File: src/rtl/datain_buf_rx.sv
// Receive-side capture buffer: stores one packet of DEPTH flits from the upstream
// dataout buffer and offers registered random-access readback of the capture.
module datain_buf_rx #(
  parameter int WIDTH = 20,
  parameter int DEPTH = 30
) (
  input  logic             clk,
  input  logic             RST,
  input  logic [WIDTH-1:0] datain,
  input  logic             in_valid,
  input  logic             clear,
  input  logic [4:0]       rd_addr,
  output logic [WIDTH-1:0] rd_data,
  output logic [4:0]       flit_cnt,
  output logic             recv_done,
  output logic             overflow,
  output logic [1:0]       fsm_state
);

  // Flow contract: in_valid qualifies datain for exactly one cycle and there is
  // no ready/backpressure; a flit presented while clear=1 or in DONE is dropped.

  localparam int AW = 5;
  localparam logic [AW-1:0] LAST_ADDR = AW'(DEPTH - 1);
  localparam logic [AW-1:0] FULL_CNT  = AW'(DEPTH);

  typedef enum logic [1:0] {
    ST_IDLE = 2'd0,
    ST_RECV = 2'd1,
    ST_DONE = 2'd2
  } state_e;

  state_e           state_q;
  logic [AW-1:0]    wr_addr_q;
  logic [AW-1:0]    flit_cnt_q;
  logic             recv_done_q;
  logic             overflow_q;
  logic [WIDTH-1:0] rd_data_q;

  logic [WIDTH-1:0] mem_q [DEPTH];

  logic             mem_we;
  logic [AW-1:0]    mem_waddr;
  logic             rd_in_range;

  // Write strobe: clear always wins, and DONE never writes, so the
  // write address can never leave 0..DEPTH-1.
  always_comb begin
    mem_we    = 1'b0;
    mem_waddr = '0;
    if (!clear && in_valid) begin
      case (state_q)
        ST_IDLE: begin
          mem_we    = 1'b1;
          mem_waddr = '0;
        end
        ST_RECV: begin
          mem_we    = 1'b1;
          mem_waddr = wr_addr_q;
        end
        default: begin
          mem_we    = 1'b0;
          mem_waddr = '0;
        end
      endcase
    end
  end

  always_ff @(posedge clk or negedge RST) begin
    if (!RST) begin
      state_q     <= ST_IDLE;
      wr_addr_q   <= '0;
      flit_cnt_q  <= '0;
      recv_done_q <= 1'b0;
      overflow_q  <= 1'b0;
    end else if (clear) begin
      state_q     <= ST_IDLE;
      wr_addr_q   <= '0;
      flit_cnt_q  <= '0;
      recv_done_q <= 1'b0;
      overflow_q  <= 1'b0;
    end else begin
      case (state_q)
        ST_IDLE: begin
          if (in_valid) begin
            wr_addr_q  <= AW'(1);
            flit_cnt_q <= AW'(1);
            state_q    <= ST_RECV;
          end
        end
        ST_RECV: begin
          if (in_valid) begin
            if (wr_addr_q == LAST_ADDR) begin
              // wr_addr parks on the last slot rather than wrapping.
              flit_cnt_q  <= FULL_CNT;
              recv_done_q <= 1'b1;
              state_q     <= ST_DONE;
            end else begin
              wr_addr_q  <= wr_addr_q + AW'(1);
              flit_cnt_q <= flit_cnt_q + AW'(1);
            end
          end
        end
        ST_DONE: begin
          if (in_valid) begin
            overflow_q <= 1'b1;
          end
        end
        default: begin
          state_q <= ST_IDLE;
        end
      endcase
    end
  end

  // Capture storage is deliberately not reset; contents survive RST and clear.
  always_ff @(posedge clk) begin
    if (mem_we) begin
      mem_q[mem_waddr] <= datain;
    end
  end

  assign rd_in_range = (rd_addr <= LAST_ADDR);

  // Nonblocking read of mem_q gives read-before-write on a same-address collision.
  always_ff @(posedge clk or negedge RST) begin
    if (!RST) begin
      rd_data_q <= '0;
    end else if (rd_in_range) begin
      rd_data_q <= mem_q[rd_addr];
    end else begin
      rd_data_q <= '0;
    end
  end

  assign rd_data   = rd_data_q;
  assign flit_cnt  = flit_cnt_q;
  assign recv_done = recv_done_q;
  assign overflow  = overflow_q;
  assign fsm_state = state_q;

endmodule

File: config.mk
export PLATFORM = asap7
export DESIGN_NAME = datain_buf_rx
export DESIGN_NICKNAME = d
export VERILOG_FILES = /design/src/rtl/datain_buf_rx.sv
export SDC_FILE = /design/constraint.sdc
export NUM_CORES = 1
export LEC_CHECK = 0
export ABC_CLOCK_PERIOD_IN_PS = 540
export BUFFER_PORTS_ARGS = -buffer_cell BUFx2_ASAP7_75t_R
export CAP_MARGIN = 20
export CORE_ASPECT_RATIO = 0.7
export CORE_MARGIN = 3
export CORE_UTILIZATION = 45
export CORNER = WC
export DETAILED_ROUTE_END_ITERATION = 8
export PLACE_DENSITY = 0.67
export REMOVE_ABC_BUFFERS = 1
export SYNTH_ARGS = -nofsm -noshare
export SYNTH_HDL_FRONTEND = slang
export SYNTH_SLANG_ARGS = --single-unit
File: constraint.sdc
# times in ps, capacitances in fF
create_clock -name clk -period 540 [get_ports clk]
set_input_delay 27 -clock clk [delete_from_list [all_inputs] [get_ports clk]]
set_output_delay 27 -clock clk [all_outputs]
set_load 5 [all_outputs]
File: asap7_excerpts/config.mk
# From asap7/config.mk (excerpt)
# A value set with ?= is a default, which the design's own settings replace.
export DONT_USE_CELLS          = *x1p*_ASAP7* *xp*_ASAP7*
export DONT_USE_CELLS          += SDF* ICG*
export IO_PLACER_H             ?= M4
export IO_PLACER_V             ?= M5
export MIN_ROUTING_LAYER       ?= M2
export MIN_CLK_ROUTING_LAYER   ?= M4
export MAX_ROUTING_LAYER       ?= M7
File: asap7_excerpts/tech.lef
# From asap7/lef/asap7_tech_1x_201209.lef (excerpt)
LAYER M2
  TYPE ROUTING ;
  DIRECTION HORIZONTAL ;
  WIDTH 0.018 ;
  PITCH 0.045 0.036 ;
END M2
LAYER M3
  TYPE ROUTING ;
  DIRECTION VERTICAL ;
  PITCH 0.036 ;
  WIDTH 0.018 ;
END M3
LAYER M4
  TYPE ROUTING ;
  DIRECTION HORIZONTAL ;
  PITCH 0.048 ;
  WIDTH 0.024 ;
END M4
LAYER M5
  TYPE ROUTING ;
  DIRECTION VERTICAL ;
  PITCH 0.048 ;
  WIDTH 0.024 ;
END M5
LAYER M6
  TYPE ROUTING ;
  DIRECTION HORIZONTAL ;
  PITCH 0.064 ;
  WIDTH 0.032 ;
END M6
LAYER M7
  TYPE ROUTING ;
  DIRECTION VERTICAL ;
  PITCH 0.064 ;
  WIDTH 0.032 ;
  TYPE ROUTING ;
  DIRECTION VERTICAL ;
END M7
# From asap7/lef/asap7sc7p5t_28_R_1x_220121a.lef (excerpt)
SITE asap7sc7p5t
  CLASS CORE ;
  SIZE 0.054 BY 0.270 ;
END asap7sc7p5t
File: asap7_excerpts/setRC.tcl
# From asap7/setRC.tcl (excerpt)
# Resistance in kohm and capacitance in fF, per um of wire. Final timing uses extracted values instead.
set_layer_rc -layer M2 -resistance 4.62311E-02 -capacitance 1.84542E-01
set_layer_rc -layer M3 -resistance 3.63251E-02 -capacitance 1.53955E-01
set_layer_rc -layer M4 -resistance 2.03083E-02 -capacitance 1.89434E-01
set_layer_rc -layer M5 -resistance 1.93005E-02 -capacitance 1.71593E-01
set_layer_rc -layer M6 -resistance 1.18619E-02 -capacitance 1.76146E-01
set_layer_rc -layer M7 -resistance 1.25311E-02 -capacitance 1.47030E-01
set_wire_rc -signal -resistance 3.23151E-02 -capacitance 1.73323E-01
set_wire_rc -clock -resistance 5.13971E-02 -capacitance 1.44549E-01
File: asap7_excerpts/cells.lib
/* An excerpt, not the whole library; the values are those that the flow read. Cells: for some kinds
   of gate, the type with the most instances after synthesis of run 1. Some cells of the worst setup
   path after synthesis of run 1 are included. Delay tables are given for some arcs of that path.
   Further tables are examples, with their first few index points only. Units and nominal
   conditions, the same in each file, are given once. Other cells, attributes and tables are
   omitted. */
/* asap7/lib/NLDM/asap7sc7p5t_AO_RVT_SS_nldm_211120.lib.gz */
library (asap7sc7p5t_AO_RVT_SS_nldm_211120) {
  delay_model : table_lookup;
  capacitive_load_unit (1,ff);
  leakage_power_unit : "1pW";
  time_unit : "1ps";
  voltage_unit : "1V";
  nom_temperature : 100;
  nom_voltage : 0.63;
  operating_conditions (PVT_0P63V_100C) {
    process : 1;
    temperature : 100;
    voltage : 0.63;
  }
  cell (AO21x1_ASAP7_75t_R) {
    area : 0.08748;
    leakage_power () {
      value : 1595.57;
    }
    pin (Y) {
      direction : output;
      function : "(A1 * A2) + (B)";
    }
    pin (A1) {
      direction : input;
      capacitance : 0.514506;
    }
    pin (A2) {
      direction : input;
      capacitance : 0.528252;
    }
    pin (B) {
      direction : input;
      capacitance : 0.529141;
    }
  }
}
/* asap7/lib/NLDM/asap7sc7p5t_INVBUF_RVT_SS_nldm_220122.lib.gz */
library (asap7sc7p5t_INVBUF_RVT_SS_nldm_211120) {
  lu_table_template (delay_template_7x7_x1) {
    variable_1 : input_net_transition;
    variable_2 : total_output_net_capacitance;
  }
  cell (BUFx6f_ASAP7_75t_R) {
    area : 0.1458;
    pin (Y) {
      direction : output;
      function : "A";
      timing () {
        related_pin : "A";
        timing_sense : positive_unate;
        timing_type : combinational;
        cell_fall (delay_template_7x7_x1) {
          index_1 ("5, 10, 20, 40, 80, 160, 320");
          index_2 ("2.88, 5.76, 11.52, 23.04, 46.08, 92.16, 184.32");
          values ( \
            "23.4347, 26.8166, 32.4494, 42.4492, 61.4884, 99.0754, 174.014", \
            "25.3251, 28.6431, 34.2268, 44.2316, 63.2571, 100.827, 175.808", \
            "28.8082, 32.1925, 37.8381, 47.8333, 66.8814, 104.484, 179.415", \
            "35.6888, 39.0962, 44.7122, 54.6717, 73.7153, 111.175, 186.126", \
            "45.8207, 49.4843, 55.4354, 65.6246, 84.6795, 122.125, 197.015", \
            "59.1864, 63.2342, 69.599, 80.1976, 99.4632, 136.81, 211.456", \
            "76.2117, 80.7925, 87.8708, 99.0524, 118.571, 156.154, 230.7" \
          );
        }
      }
    }
    pin (A) {
      direction : input;
      capacitance : 1.11924;
    }
  }
}
/* asap7/lib/NLDM/asap7sc7p5t_OA_RVT_SS_nldm_211120.lib.gz */
library (asap7sc7p5t_OA_RVT_SS_nldm_211120) {
  power_lut_template (power_template_7x7_x1) {
    variable_1 : input_transition_time;
    variable_2 : total_output_net_capacitance;
  }
  cell (OA21x2_ASAP7_75t_R) {
    area : 0.10206;
    leakage_power () {
      value : 2495.68;
    }
    pin (Y) {
      direction : output;
      function : "(A1 * B) + (A2 * B)";
      internal_power () {
        related_pin : "B";
        when : "(!A1 * A2)";
        rise_power (power_template_7x7_x1) {
          index_1 ("5, 10");
          index_2 ("1.44, 2.88, 5.76");
          values ( \
            "0.137654, 0.143701, 0.149335", \
            "0.135728, 0.141562, 0.147293" \
          );
        }
      }
    }
    pin (A1) {
      direction : input;
      capacitance : 0.513005;
    }
    pin (A2) {
      direction : input;
      capacitance : 0.542924;
    }
    pin (B) {
      direction : input;
      capacitance : 0.531608;
    }
  }
}
/* asap7/lib/NLDM/asap7sc7p5t_SEQ_RVT_SS_nldm_220123.lib */
library (asap7sc7p5t_SEQ_RVT_SS_nldm_220123) {
  power_lut_template (passive_power_template_7x1) {
    variable_1 : input_transition_time;
  }
  cell (DFFHQNx1_ASAP7_75t_R) {
    area : 0.2916;
    leakage_power () {
      value : 3148.24;
    }
    pin (QN) {
      direction : output;
      function : "IQN";
    }
    pin (CLK) {
      direction : input;
      capacitance : 0.446638;
      internal_power () {
        when : "(!D * !QN)";
        fall_power (passive_power_template_7x1) {
          index_1 ("5, 10");
          values ( \
            "0.451302, 0.449199" \
          );
        }
      }
    }
    pin (D) {
      direction : input;
      capacitance : 0.524726;
    }
    ff (IQN,IQNN) {
      clocked_on : "CLK";
      next_state : "!D";
    }
  }
}
/* asap7/lib/NLDM/asap7sc7p5t_SIMPLE_RVT_SS_nldm_211120.lib.gz */
library (asap7sc7p5t_SIMPLE_RVT_SS_nldm_211120) {
  lu_table_template (delay_template_7x7_x1) {
    variable_1 : input_net_transition;
    variable_2 : total_output_net_capacitance;
  }
  cell (NAND2x1_ASAP7_75t_R) {
    area : 0.08748;
    leakage_power () {
      value : 1019.9;
    }
    pin (Y) {
      direction : output;
      function : "(!A) + (!B)";
    }
    pin (A) {
      direction : input;
      capacitance : 0.924899;
    }
    pin (B) {
      direction : input;
      capacitance : 0.924444;
    }
  }
  cell (OR5x1_ASAP7_75t_R) {
    area : 0.11664;
    pin (Y) {
      direction : output;
      function : "(A) + (B) + (C) + (D) + (E)";
      timing () {
        related_pin : "D";
        timing_sense : positive_unate;
        timing_type : combinational;
        cell_fall (delay_template_7x7_x1) {
          index_1 ("5, 10, 20, 40, 80, 160, 320");
          index_2 ("0.72, 1.44, 2.88, 5.76, 11.52, 23.04, 46.08");
          values ( \
            "69.546, 76.6316, 87.8139, 105.88, 136.812, 193.92, 305.612", \
            "70.6704, 77.7571, 88.9359, 107.023, 137.926, 195.044, 306.767", \
            "72.6214, 79.7066, 90.896, 108.955, 139.894, 196.992, 308.696", \
            "75.9131, 82.9926, 94.1743, 112.245, 143.154, 200.287, 311.997", \
            "81.584, 88.6694, 99.8168, 117.873, 148.839, 205.947, 317.661", \
            "89.0666, 96.4455, 108.16, 126.682, 158.154, 215.469, 327.197", \
            "99.0578, 106.962, 119.133, 138.457, 170.528, 228.652, 341.015" \
          );
        }
      }
    }
    pin (A) {
      direction : input;
      capacitance : 0.483058;
    }
    pin (B) {
      direction : input;
      capacitance : 0.434739;
    }
    pin (C) {
      direction : input;
      capacitance : 0.433194;
    }
    pin (D) {
      direction : input;
      capacitance : 0.434474;
    }
    pin (E) {
      direction : input;
      capacitance : 0.47167;
    }
  }
}
==> After elaboration in Yosys (flattened, before gate mapping) <==
Memory sizes are Yosys's and may differ from the RTL's.
Cells that the tools add are included.
{ "word_totals": {"wordCells": 60, "ramBits": 600, "reg_bits": 34, "in_bits": 29, "mem_count": 1} }
{ "memory_table": {"columns": ["memory", "words", "width", "read_ports", "rd_ports_with_merged_regs", "wr", "line_no", "source"], "rows": [
  ["mem_q", 30, 20, 1, 0, 1, "40", "logic [WIDTH-1:0] mem_q [DEPTH];"]
]} }
{ "classes": {"addsub": 2, "order_cmp": 1, "eq_ne": 8, "mux": 28, "n_reduce_logical": 14} }
{ "ops": {"columns": ["cell", "count"], "rows": [
  ["two-way mux 5 bit", 9],
  ["two-way mux 20 bit", 1],
  ["one-hot mux 5 bit (2 select lines)", 2],
  ["inequality test 3 bit, second input constant", 4],
  ["two-way mux 1 bit", 11],
  ["adder 5 x 1 -> 5 bit, second input constant", 2],
  ["two-way mux 2 bit", 4],
  ["AND reduction 4 bit", 2],
  ["nonzero test 2 bit", 4],
  ["one-hot mux 2 bit (3 select lines)", 1],
  ["AND reduction 3 bit", 2],
  ["== test 5 bit, second input constant", 1],
  ["less-or-equal comparator 5 bit, second input constant", 1],
  ["nonzero test 3 bit", 1],
  ["== test 2 x 1 -> 1 bit, second input constant", 1],
  ["== test 2 bit, second input constant", 1],
  ["zero test 2 bit", 1],
  ["inequality test 2 bit, second input constant", 1],
  ["AND reduction 2 bit", 1],
  ["OR reduction 2 bit", 1],
  ["logical AND 1 bit", 1],
  ["zero test 1 bit", 1]
]} }

==> Longest topological paths before layout <==
Gate-level depths: netlist of run 1.
{ "logic_depth": {"word_depth": 6, "ltp_mapped": 9} }

==> Worst setup path after synthesis of run 1 <==
OpenSTA, ideal clock, no wires.
{ "synth_path": {"path_type": "flip-flop to flip-flop", "startpoint": "register state_q[1], in the netlist fsm_state[1]", "endpoint": "memory mem_q[12][15]", "slack_ps": 98.7, "stages_incl_launch_ff": 9, "setup_ps": 28.3, "t_arrival_ps": 412.9, "path_buffers": 3, "synth_period_minus_slack_ps": 441.3, "required_ps": 511.7, "path_cell_list": "DFFASRHQNx1 -> BUFx6f -> AOI21x1 -> OR3x1 -> BUFx3 -> OR5x1 -> BUFx6f -> NAND2x1 -> OA21x2"} }
{ "synth_between": {"elab_chain_len": 6} }
{ "synth_rtl": {"columns": ["element", "line_no", "source"], "rows": [
  ["start, declared", "33", "state_e state_q;"],
  ["start signal, assigned", "71", "state_q <= ST_IDLE;"],
  ["start signal, assigned", "77", "state_q <= ST_IDLE;"],
  ["start signal, assigned", "88", "state_q <= ST_RECV;"],
  ["== test 2 x 1 -> 1 bit or zero test 2 bit (tied branches)", "52", "case (state_q)"],
  ["OR reduction 2 bit (no source line)", null, null],
  ["two-way mux 1 bit", "52", null],
  ["two-way mux 1 bit", "51", "if (!clear && in_valid) begin"],
  ["two-way mux 1 bit", "118", "if (mem_we) begin"],
  ["two-way mux 1 bit (not written as such)", "119", "mem_q[mem_waddr] <= datain;"],
  ["end, declared", "40", null]
]} }
Parallel ways exist; a longest one is shown, timed or not.

==> Worst setup path after layout of run 1 <==
{ "layout_path": {"startpoint": "register wr_addr_q[0]", "endpoint": "memory mem_q[12][4]"} }
{ "layout_between": {"elab_chain_len": 2} }
{ "layout_rtl": {"columns": ["element", "line_no", "source"], "rows": [
  ["start, declared", "34", "logic [AW-1:0] wr_addr_q;"],
  ["start signal, assigned", "99", "wr_addr_q <= wr_addr_q + AW'(1);"],
  ["two-way mux 5 bit", "52", null],
  ["two-way mux 5 bit", "51", null]
]} }
No other way between the ends.

==> Cells and area after synthesis of run 1, for the excerpt's cell types <==
{ "synth_cell_usage": {"columns": ["lib_cell", "count", "area_um2"], "rows": [
  ["DFFHQNx1", 600, 174.960],
  ["NAND2x1", 530, 46.364],
  ["OA21x2", 504, 51.438],
  ["AO21x1", 272, 23.795],
  ["BUFx6f", 26, 3.791],
  ["OR5x1", 7, 0.816],
  ["types not in the excerpt (26)", 1214, 125.505],
  ["total", 3153, 426.669]
]} }

==> Slew, load and delay along the worst setup path after synthesis of run 1 <==
OpenSTA, ideal clock, no wires.
{ "synth_launch": {"path_type": "flip-flop to flip-flop", "launch_clock_arrival_ps": 0.0} }
{ "synth_arcs": {"columns": ["lib_cell", "pins", "edge_in_out", "input_transition_ps", "fanout", "load_fF", "cell_delay_ps", "out_arrival_ps"], "rows": [
  ["DFFASRHQNx1", "CLK -> QN", "rise -> rise", 0.0, 1, 1.12, 78.1, 78.1],
  ["BUFx6f", "A -> Y", "rise -> rise", 36.4, 7, 4.51, 33.6, 111.7],
  ["AOI21x1", "A1 -> Y", "rise -> fall", 17.7, 6, 2.94, 25.1, 136.8],
  ["OR3x1", "C -> Y", "fall -> fall", 35.5, 1, 0.59, 48.1, 184.9],
  ["BUFx3", "A -> Y", "fall -> fall", 17.9, 9, 4.82, 36.5, 221.4],
  ["OR5x1", "D -> Y", "fall -> fall", 23.4, 4, 3.41, 94.8, 316.2],
  ["BUFx6f", "A -> Y", "fall -> fall", 54.2, 10, 9.24, 46.3, 362.4],
  ["NAND2x1", "B -> Y", "fall -> rise", 23.9, 1, 0.53, 17.3, 379.7],
  ["OA21x2", "B -> Y", "rise -> rise", 26.6, 1, 0.52, 33.2, 412.9]
]} }
{ "synth_path_end": {"t_arrival_ps": 412.9, "required_ps": 511.7, "slack_ps": 98.7} }

==> impl_metrics.tcl, run 1 <==
set metrics [dict create \
    wl_m2_um 4120 \
    ys_async_sr_fraction_pct 5.36 \
    grt_pass1_wl_um 14200 \
    cts_buffers 34 \
    hold_ws_ps 8.60 \
    top_layer "M5" \
    synth_top_area_share_pct 41.0 \
    yosys.cell_count.top_type "DFFHQNx1" \
    status "completed" \
    port_buffers 57 \
    seq_area_frac_synth_pct 44.0 \
    cts_root_buffer "BUFx8" \
    vdd_drop_max_uv 2640 \
    numClockSinks 634 \
    cts.repair.resized 0 \
    num_vias 28100 \
    dpl.cell_count 3297 \
    grt_pass1_vias 24600 \
    synth_comb_area_leader "compound AO/OA/AOI/OAI gates" \
    final_nets 3158 \
    worstSetupPathType "reg2reg" \
    synthXorXnorAreaFrac_pct 0.0376 \
    cp-end-kind "flip-flop" \
    synth_top_cells_by_area "DFFHQNx1, OA21x2, NAND2x1" \
    power_w 0.00229 \
    slowest_stage "DFFASRHQNx1" \
    finalSetupViolCount 0 \
    cp_max_fo 40 \
    avgSynthCellArea_um2 0.135 \
    cpPeakStageDelay_ps 124 \
    yosysTopAreaCell "DFFHQNx1" \
    grt_start_max_net_pins 71 \
    final_cell_count_no_fill 3389 \
    ys.flop_type "DFFHQNx1" \
    grt_usage_pct 8.09 \
    wl_m4_um 932 \
    critPathCapture "mem_q[12][4]" \
    r2r_end "mem_q[12][4]" \
    dr.pass1.iters 4 \
    r2r_setup_slack_ps 31 \
    critical_path.startpoint "wr_addr_q[0]" \
    die-area_um2 1360 \
    hp-class "in2async" \
    hpwl_um 6050 \
    synth-compound-area-share_pct 28.6 \
    die_y_um 31.8 \
    netlist-cell-type-count 32 \
    drtIter0Drc 512 \
    cts_htree_levels 2 \
    clk_latency_ps 137 \
    gp_congestion 0.567 \
    ys_seq_elements 634 \
    syn_inst 3153 \
    multi_input_area_um2 210 \
    ant_nets 0 \
    power.density_nw_per_um2 5170 \
    drc_errors 0 \
    cts.reportedPaths.clkPinSlew_ps 26 \
    gr-total-overflow 0 \
    relSlewSlack_pct 21.0 \
    cp_num_buf_inv 2 \
    place_area_um2 427 \
    wire_per_inst_um 2.80 \
    synthAdderAreaFrac_pct 0 \
    crit_cells 7 \
    layout-drive-gt1-share_pct 36.9 \
    slew_violations 0 \
    postCtsSetupBuffers 0 \
    skew_ps 14.1 \
    crit_required_ps 648 \
    diodes 0 \
    wl_um 9490 \
    seq_area_um2 188 \
    clock_path_buffers 3 \
    route.m3.wl_um 4280 \
    max_freq_mhz 1960 \
    hold_viol 0 \
    area_growth_pct 3.96 \
    r2r_start "wr_addr_q[0]" \
    synthSimpleGateAreaFrac_pct 20.5 \
    cts_tree "done" \
    routed_via_density 8.28 \
    critPathLaunchType "flip-flop" \
    crit_family "simple AND/OR/NAND/NOR gates" \
    path_cells "AOI21x1, OR3x1, BUFx2, OR5x1, BUFx6f, NAND2x1, OA21x2" \
    drv_cap 0 \
    reg2regPathDepth 7 \
    synth_area_um2 427 \
    io_pins 58 \
    leakagePower_nw 5590 \
    timing.final.crit_share_pct 94.3 \
    start_util_pct 45.7 \
    ys_warn_count 1 \
    fillers 4363 \
    post-route-min-period_ps 509 \
    cp.arrival_ps 617 \
    rows 94 \
    fp.dieW_um 42.8 \
    synth.cells.most_frequent "DFFHQNx1, NAND2x1, OA21x2, AO21x1, AND2x2" \
    final_cell_area_um2 444 \
    core-area_um2 933 \
    tightestPinTransition_ps 253 \
    rsz0062_at_grt "no" \
]
cells by family (layout without fill, tap and decap cells):
group	count (synthesis)	in the layout
AND/OR/NAND/NOR	996	996
AO/OA/AOI/OAI	1128	1128
flip-flops	634	634
buffers and inverters	393	360
other	1	34
XOR/XNOR	1	1
metrics by stage:
step / util, % / TNS [ps] / worst slack, ps
after global placement: 45.7 / 0 / 58.6
after detailed placement: 45.7 / 0 / 51.1
after global routing: 47.5 / 0 / 19.4
final: 47.5 / 0 / 30.8
after CTS: 47.5 / 0 / 43.4
after floorplan: - / -51124 / -790
cell usage in the layout (no fill, tap or decap), types with 31 or more instances in the layout:
cell	instances
INVx1	81
DFFHQNx1	600
AOI21x1	101
OA211x2	62
OR2x2	31
OAI21x1	42
BUFx6f	39
BUFx2	152
NAND2x1	530
BUFx16f	32
TIEHIx1	34
AO21x1	271
AOI22x1	63
AND2x2	245
OA21x2	504
NOR2x1	132
DFFASRHQNx1	34
per-layer routing:
| layer | global-route usage (%) | vias up |
|---|---|---|
| M4 | 1.62 | 134 |
| M3 | 15.3 | 1591 |
| M6 | 0 | 0 |
| M2 | 21.3 | 15900 |
| M5 | 0.992 | 0 |
| M1 | - | 10500 |
| M7 | 0 | - |
tightest hold or removal path, stage by stage:
cell and delay, ps:
BUFx2 19, BUFx2 23, BUFx2 23, BUFx2 35, BUFx2 61
cell type report:
class                   count  share of cell area (%)
flip-flops and latches    634                    42.3
clock inverters            13                   0.378
well taps                 236                    1.55
multi-input cells        2125                    47.3
clock buffers              47                    2.85
inverters                  84                   0.848
repair buffers            216                    4.36
tie cells                  34                   0.335
power breakdown:
| part | internal [W] | switching (W) | total, W |
|---|---|---|---|
| registers | 0.00116 | 0.0000455 | 0.00121 |
| clock network | 0.000394 | 0.000387 | 0.000782 |
| logic | 0.000155 | 0.000145 | 0.000303 |
| total | 0.00171 | 0.000578 | 0.00229 |
worst min-delay path by stage:
stage                from      endpoint  slack [ps]
6_report              RST    rd_data[4]           9
5_1_grt         datain[4]  mem_q[19][4]           8
4_1_cts        rd_addr[2]    rd_data[5]           9
3_5_place_dp          RST   flit_cnt[3]          73
3_3_place_gp          RST   flit_cnt[2]          72
2_1_floorplan         RST   flit_cnt[0]          -1
what timing repair did:
item / CTS / global route
hold endpoints to repair: 541 / 0
hold buffers: 32 / 0
setup endpoints to repair: 0 / 0
sequential cells by signal, summed over array words and instances (netlist names):
register,cells
mem_q,600
rd_data,20
flit_cnt,5
wr_addr_q,5
fsm_state,2
overflow,1
recv_done,1
Power figures use the tool's default switching activity.
==> run 2: changes to the inputs <==
- HOLD_SLACK_MARGIN: default -> 15.0
==> run 2 against run 1 <==
  * Clock skew barely moved
  * Worst hold slack improved by 7.8 ps
  * Final cell count increased by 0.50%
  * Register-to-register slack worse by 2 ps
  * Global-route usage barely moved
  * Sequential power hardly changed
  * Die area stayed put
  * Clock power is essentially flat
  * Fmax down 0.45%
  * Setup slack got worse by 2.3 ps
  * Critical path type unchanged
  * Highest routed layer unchanged
==> impl_metrics.tcl, run 2 (synthesis results as in run 1) <==
set metrics [dict create \
    status "completed" \
    wire_per_inst_um 2.79 \
    clock_path_buffers 3 \
    port_buffers 57 \
    die-area_um2 1360 \
    final_common_cell "DFFHQNx1" \
    start_util_pct 45.7 \
    wl_m2_um 4100 \
    grt_start_max_net_pins 71 \
    drv_cap 0 \
    cp.arrival_ps 620 \
    power.density_nw_per_um2 5160 \
    skew_ps 14.1 \
    hold_viol 0 \
    tightestPinTransition_ps 258 \
    routed_via_density 8.29 \
    slew_violations 0 \
    rsz0062_at_grt "no" \
    post-route-min-period_ps 511 \
    area_growth_pct 4.25 \
    power_w 0.00230 \
    grt_usage_pct 8.10 \
    critPathLaunchType "flip-flop" \
    layout-drive-gt1-share_pct 37.2 \
    gr-total-overflow 0 \
    worst_slack_ps 28.6 \
    num_vias 28200 \
    io_pins 58 \
    largest_reg_flops 600 \
    core-area_um2 933 \
    drtIter0Drc 516 \
    relSlewSlack_pct 19.2 \
    clk_latency_ps 137 \
    drc_errors 0 \
    fp.dieW_um 42.8 \
    fin_util_pct 47.7 \
    wl_um 9510 \
    grt_pass1_wl_um 14300 \
    place_area_um2 427 \
    die_y_um 31.8 \
    cts_root_buffer "BUFx8" \
    cts.repair.resized 0 \
    cts.reportedPaths.clkPinSlew_ps 26 \
    cp-end-kind "flip-flop" \
    final_cell_area_um2 445 \
    finalSetupViolCount 0 \
    preCtsSetupSlack_ps 51.1 \
    top_register "mem_q" \
    vdd_drop_max_uv 2640 \
    timing.final.crit_share_pct 94.7 \
    hold_ws_ps 16.4 \
    rows 94 \
    gp_congestion 0.567 \
    wl_m4_um 965 \
    cts_tree "done" \
    hp-class "in2reg" \
    final_cell_mix "DFFHQNx1, NAND2x1, OA21x2, AO21x1, AND2x2" \
    crit_required_ps 648 \
    dr.pass1.iters 4 \
    max_freq_mhz 1960 \
    numClockSinks 634 \
    grt_pass1_vias 24700 \
    worstSetupPathType "reg2reg" \
    ant_nets 0 \
    postCtsSetupBuffers 0 \
    cts_htree_levels 2 \
    diodes 0 \
    cts_buffers 34 \
    final_nets 3175 \
    route.m3.wl_um 4280 \
    leakagePower_nw 5600 \
    hpwl_um 6050 \
    cp_max_fo 40 \
]
-- run 2: changes by cell type in the layout (fill, tap and decap cells not counted) --
cell	previous run	this run
BUFx2	152	169
-- run 2: where the power goes --
| part | total (W) | leakage [nW] | switching, W | internal [W] |
|---|---|---|---|---|
| clock network | 0.000782 | 292 | 0.000387 | 0.000394 |
| logic | 0.000305 | 3240 | 0.000146 | 0.000156 |
| registers | 0.00121 | 2070 | 0.0000455 | 0.00116 |
-- run 2: path summary, 6_finish.rpt --
kind                              startpoint             to  slack, ps  depth (start not counted)
worst max-delay path            wr_addr_q[0]   mem_q[12][4]         29                          7
worst min-delay path              datain[16]  mem_q[23][16]         16                          3
worst max register to register  wr_addr_q[0]   mem_q[12][4]         29                          7
worst min register to register   flit_cnt[3]    flit_cnt[3]         90                          1
max in group asynchronous                RST    rd_data[16]        463                          6
min in group asynchronous                RST    rd_data[18]         22                          5
-- run 2: worst max-delay path, stage by stage, from the launching register on --
cell,delay (ps)
DFFASRHQNx1,124
AOI21x1,25
OR3x1,53
BUFx2,47
OR5x1,81
BUFx6f,54
NAND2x1,36
OA21x2,37
-- run 2: per-layer routing --
metal,GRT usage [%],vias to the layer above,share of wire [%]
M5,0.992,0,1.6
M7,0,-,0
M1,-,10500,-
M6,0,0,0
M2,21.3,15900,43
M4,1.63,129,10
M3,15.4,1648,45
-- run 2: what timing repair did --
action                                 CTS  global route
setup endpoints to repair                0             0
endpoints found under the hold margin  636             4
hold buffers                            48             1
-- run 2: through the flow --
step                instances  TNS [ps]
floorplan                2877    -51124
global route             3406         0
global placement         3297         0
finish                   3406         0
CTS                      3405         0
detailed placement       3297         0
-- run 2: area by class of cell --
cell class,count,area (um^2)
Sequential cell,634,188
Tap cell,236,6.88
Fill cell,4364,489
Clock buffer,47,12.6
Multi-Input combinational cell,2125,210
Tie cell,34,1.49
Inverter,84,3.76
Clock inverter,13,1.68
Timing Repair Buffer,233,20.6
==> run 3: changes to the inputs <==
- CORE_UTILIZATION: 45 -> 35
- PLACE_DENSITY: 0.67 -> 0.56
==> run 3 against run 2 <==
  * Fmax shrank 0.26%
  * Flip-flop and latch count is the same
  * Clock power grew 7.0%
  * Power grew 2.4%
  * Worst hold slack gained 2.6 ps
  * Critical endpoint is now mem_q[13][17]
  * Largest power group unchanged
==> impl_metrics.tcl, run 3 (synthesis results as in run 1) <==
set metrics [dict create \
    r2r_start "fsm_state[1]" \
    num_vias 27700 \
    power_w 0.00235 \
    routed_via_density 8.07 \
    final_cell_mix "DFFHQNx1, NAND2x1, OA21x2, AO21x1, AND2x2" \
    gr-total-overflow 0 \
    final_nets 3164 \
    r2r_end "mem_q[13][17]" \
    preCtsSetupSlack_ps 47.0 \
    worst_slack_ps 27.2 \
    cp.arrival_ps 620 \
    wl_m4_um 596 \
    cts.repair.resized 0 \
    skew_ps 13.8 \
    largest_reg_flops 600 \
    slew_violations 0 \
    worstSetupPathType "reg2reg" \
    fillers 5627 \
    grt_pass1_wl_um 14500 \
    port_buffers 57 \
    dr.pass1.iters 4 \
    min_to "mem_q[8][10]" \
    relSlewSlack_pct 33.8 \
    clk_latency_ps 137 \
    cpPeakStageDelay_ps 94 \
    diodes 0 \
    seq_area_um2 188 \
    max_freq_mhz 1950 \
    leakagePower_nw 5620 \
    cts_buffers 35 \
    rows 107 \
    hp-class "in2reg" \
    drtIter0Drc 473 \
    io_pins 58 \
    status "completed" \
    drv_cap 0 \
    grt_pass1_vias 23800 \
    setup_tns_ps 0 \
    crit_required_ps 647 \
    route.m3.wl_um 4220 \
    holdBufCountCts 42 \
    gp_congestion 0.550 \
    holdPathStages 3 \
    wire_per_inst_um 2.89 \
    layout-drive-gt1-share_pct 37.0 \
    pwr-share-seq_pct 51.4 \
    crit_cells 6 \
    cp_num_buf_inv 1 \
    wl_m2_um 4920 \
    area_growth_pct 4.60 \
    p_sw_share_pct 24.5 \
    cts_root_buffer "BUFx8" \
    power_frac_clock_pct 35.6 \
    cp-end-kind "flip-flop" \
    top_register "mem_q" \
    power.density_nw_per_um2 5270 \
    die-area_um2 1680 \
    cp_max_fo 40 \
    final_common_cell "DFFHQNx1" \
    internal-power_w 0.00177 \
    rsz0062_at_grt "no" \
    grt_start_max_net_pins 57 \
    slowest_stage "OR3x1" \
    cts.reportedPaths.clkPinSlew_ps 28 \
    r2r_setup_slack_ps 27 \
    combPwrFrac_pct 13.0 \
    numClockSinks 634 \
    drc_errors 0 \
    core-area_um2 1200 \
    path_cells "AOI21x1, OR3x1, OR5x1, BUFx6f, NAND2x1, OA21x2" \
    reg2regPathDepth 6 \
    finalSetupViolCount 0 \
    post-route-min-period_ps 513 \
    tightestPinTransition_ps 212 \
    die_y_um 35.2 \
    clock_path_buffers 3 \
    start_util_pct 35.4 \
    wl_um 9900 \
    hpwl_um 6300 \
    cts_tree "done" \
    multi_input_area_um2 210 \
    grt_usage_pct 6.85 \
    ant_nets 0 \
    postCtsSetupBuffers 0 \
    vdd_drop_max_uv 2170 \
    hold_viol 0 \
    crit_family "simple AND/OR/NAND/NOR gates" \
    timing.final.crit_share_pct 95.0 \
    fp.dieW_um 47.7 \
    hold_path.startpoint "datain[10]" \
    critPathLaunchType "flip-flop" \
    cts_htree_levels 2 \
    fin_util_pct 37.1 \
    power.switching_w 0.000577 \
]
[run 3: cell count changes in the layout (fill, tap and decap cells not counted), moves of 2 or more]
cell    change
BUFx2      -13
BUFx5       +5
INVx3       -2
BUFx4f      -3
INVx6       -2
BUFx24      +4
[run 3: how the worst max path moves through the flow]
| stage | from | end | slack [ps] |
|---|---|---|---|
| floorplan | rd_addr[0] | rd_data[0] | -790 |
| global placement | clear | mem_q[25][15] | 49 |
| detailed placement | clear | mem_q[25][15] | 47 |
| CTS | fsm_state[1] | mem_q[25][12] | 42 |
| global route | fsm_state[1] | mem_q[13][7] | 11 |
| finish | fsm_state[1] | mem_q[13][17] | 27 |
[run 3: per-stage QoR]
stage | cell area [um^2] | instances | hold WS [ps]
after floorplan | 403 | 2877 | -1.25
after detailed placement | 428 | 3324 | 69.9
after global routing | 446 | 3428 | 15.8
after global placement | 428 | 3324 | 68.6
after CTS | 446 | 3428 | 15.1
final | 446 | 3428 | 19.0
[run 3: cell type report]
| cell class | instances | area share (%) |
|---|---|---|
| Inverter | 84 | 0.843 |
| Clock inverter | 8 | 0.193 |
| Sequential cell | 634 | 42.1 |
| Tap cell | 268 | 1.75 |
| Clock buffer | 54 | 3.27 |
| Tie cell | 34 | 0.333 |
| Multi-Input combinational cell | 2125 | 47.0 |
| Timing Repair Buffer | 221 | 4.47 |
[run 3: tightest hold or removal path, delay by kind of cell]
family	cells	cell delay (ps)
buffers and inverters	2	94
AOI/OAI and AO/OA	1	54
[run 3: power by group through the flow]
stage / registers, W / logic, W / clock network (W)
floorplan: 0.00124 / 0.000226 / 0
CTS: 0.00121 / 0.000306 / 0.000846
detailed placement: 0.00124 / 0.000301 / 0
global placement: 0.00124 / 0.000300 / 0
finish: 0.00121 / 0.000305 / 0.000837
global route: 0.00121 / 0.000320 / 0.000877
[run 3: layer usage]
layer | GRT usage [%] | vias to the layer above
M7 | 0 | -
M6 | 0 | 0
M5 | 0.860 | 2
M4 | 1.24 | 99
M3 | 12.2 | 971
M2 | 19.0 | 16100
M1 | - | 10500
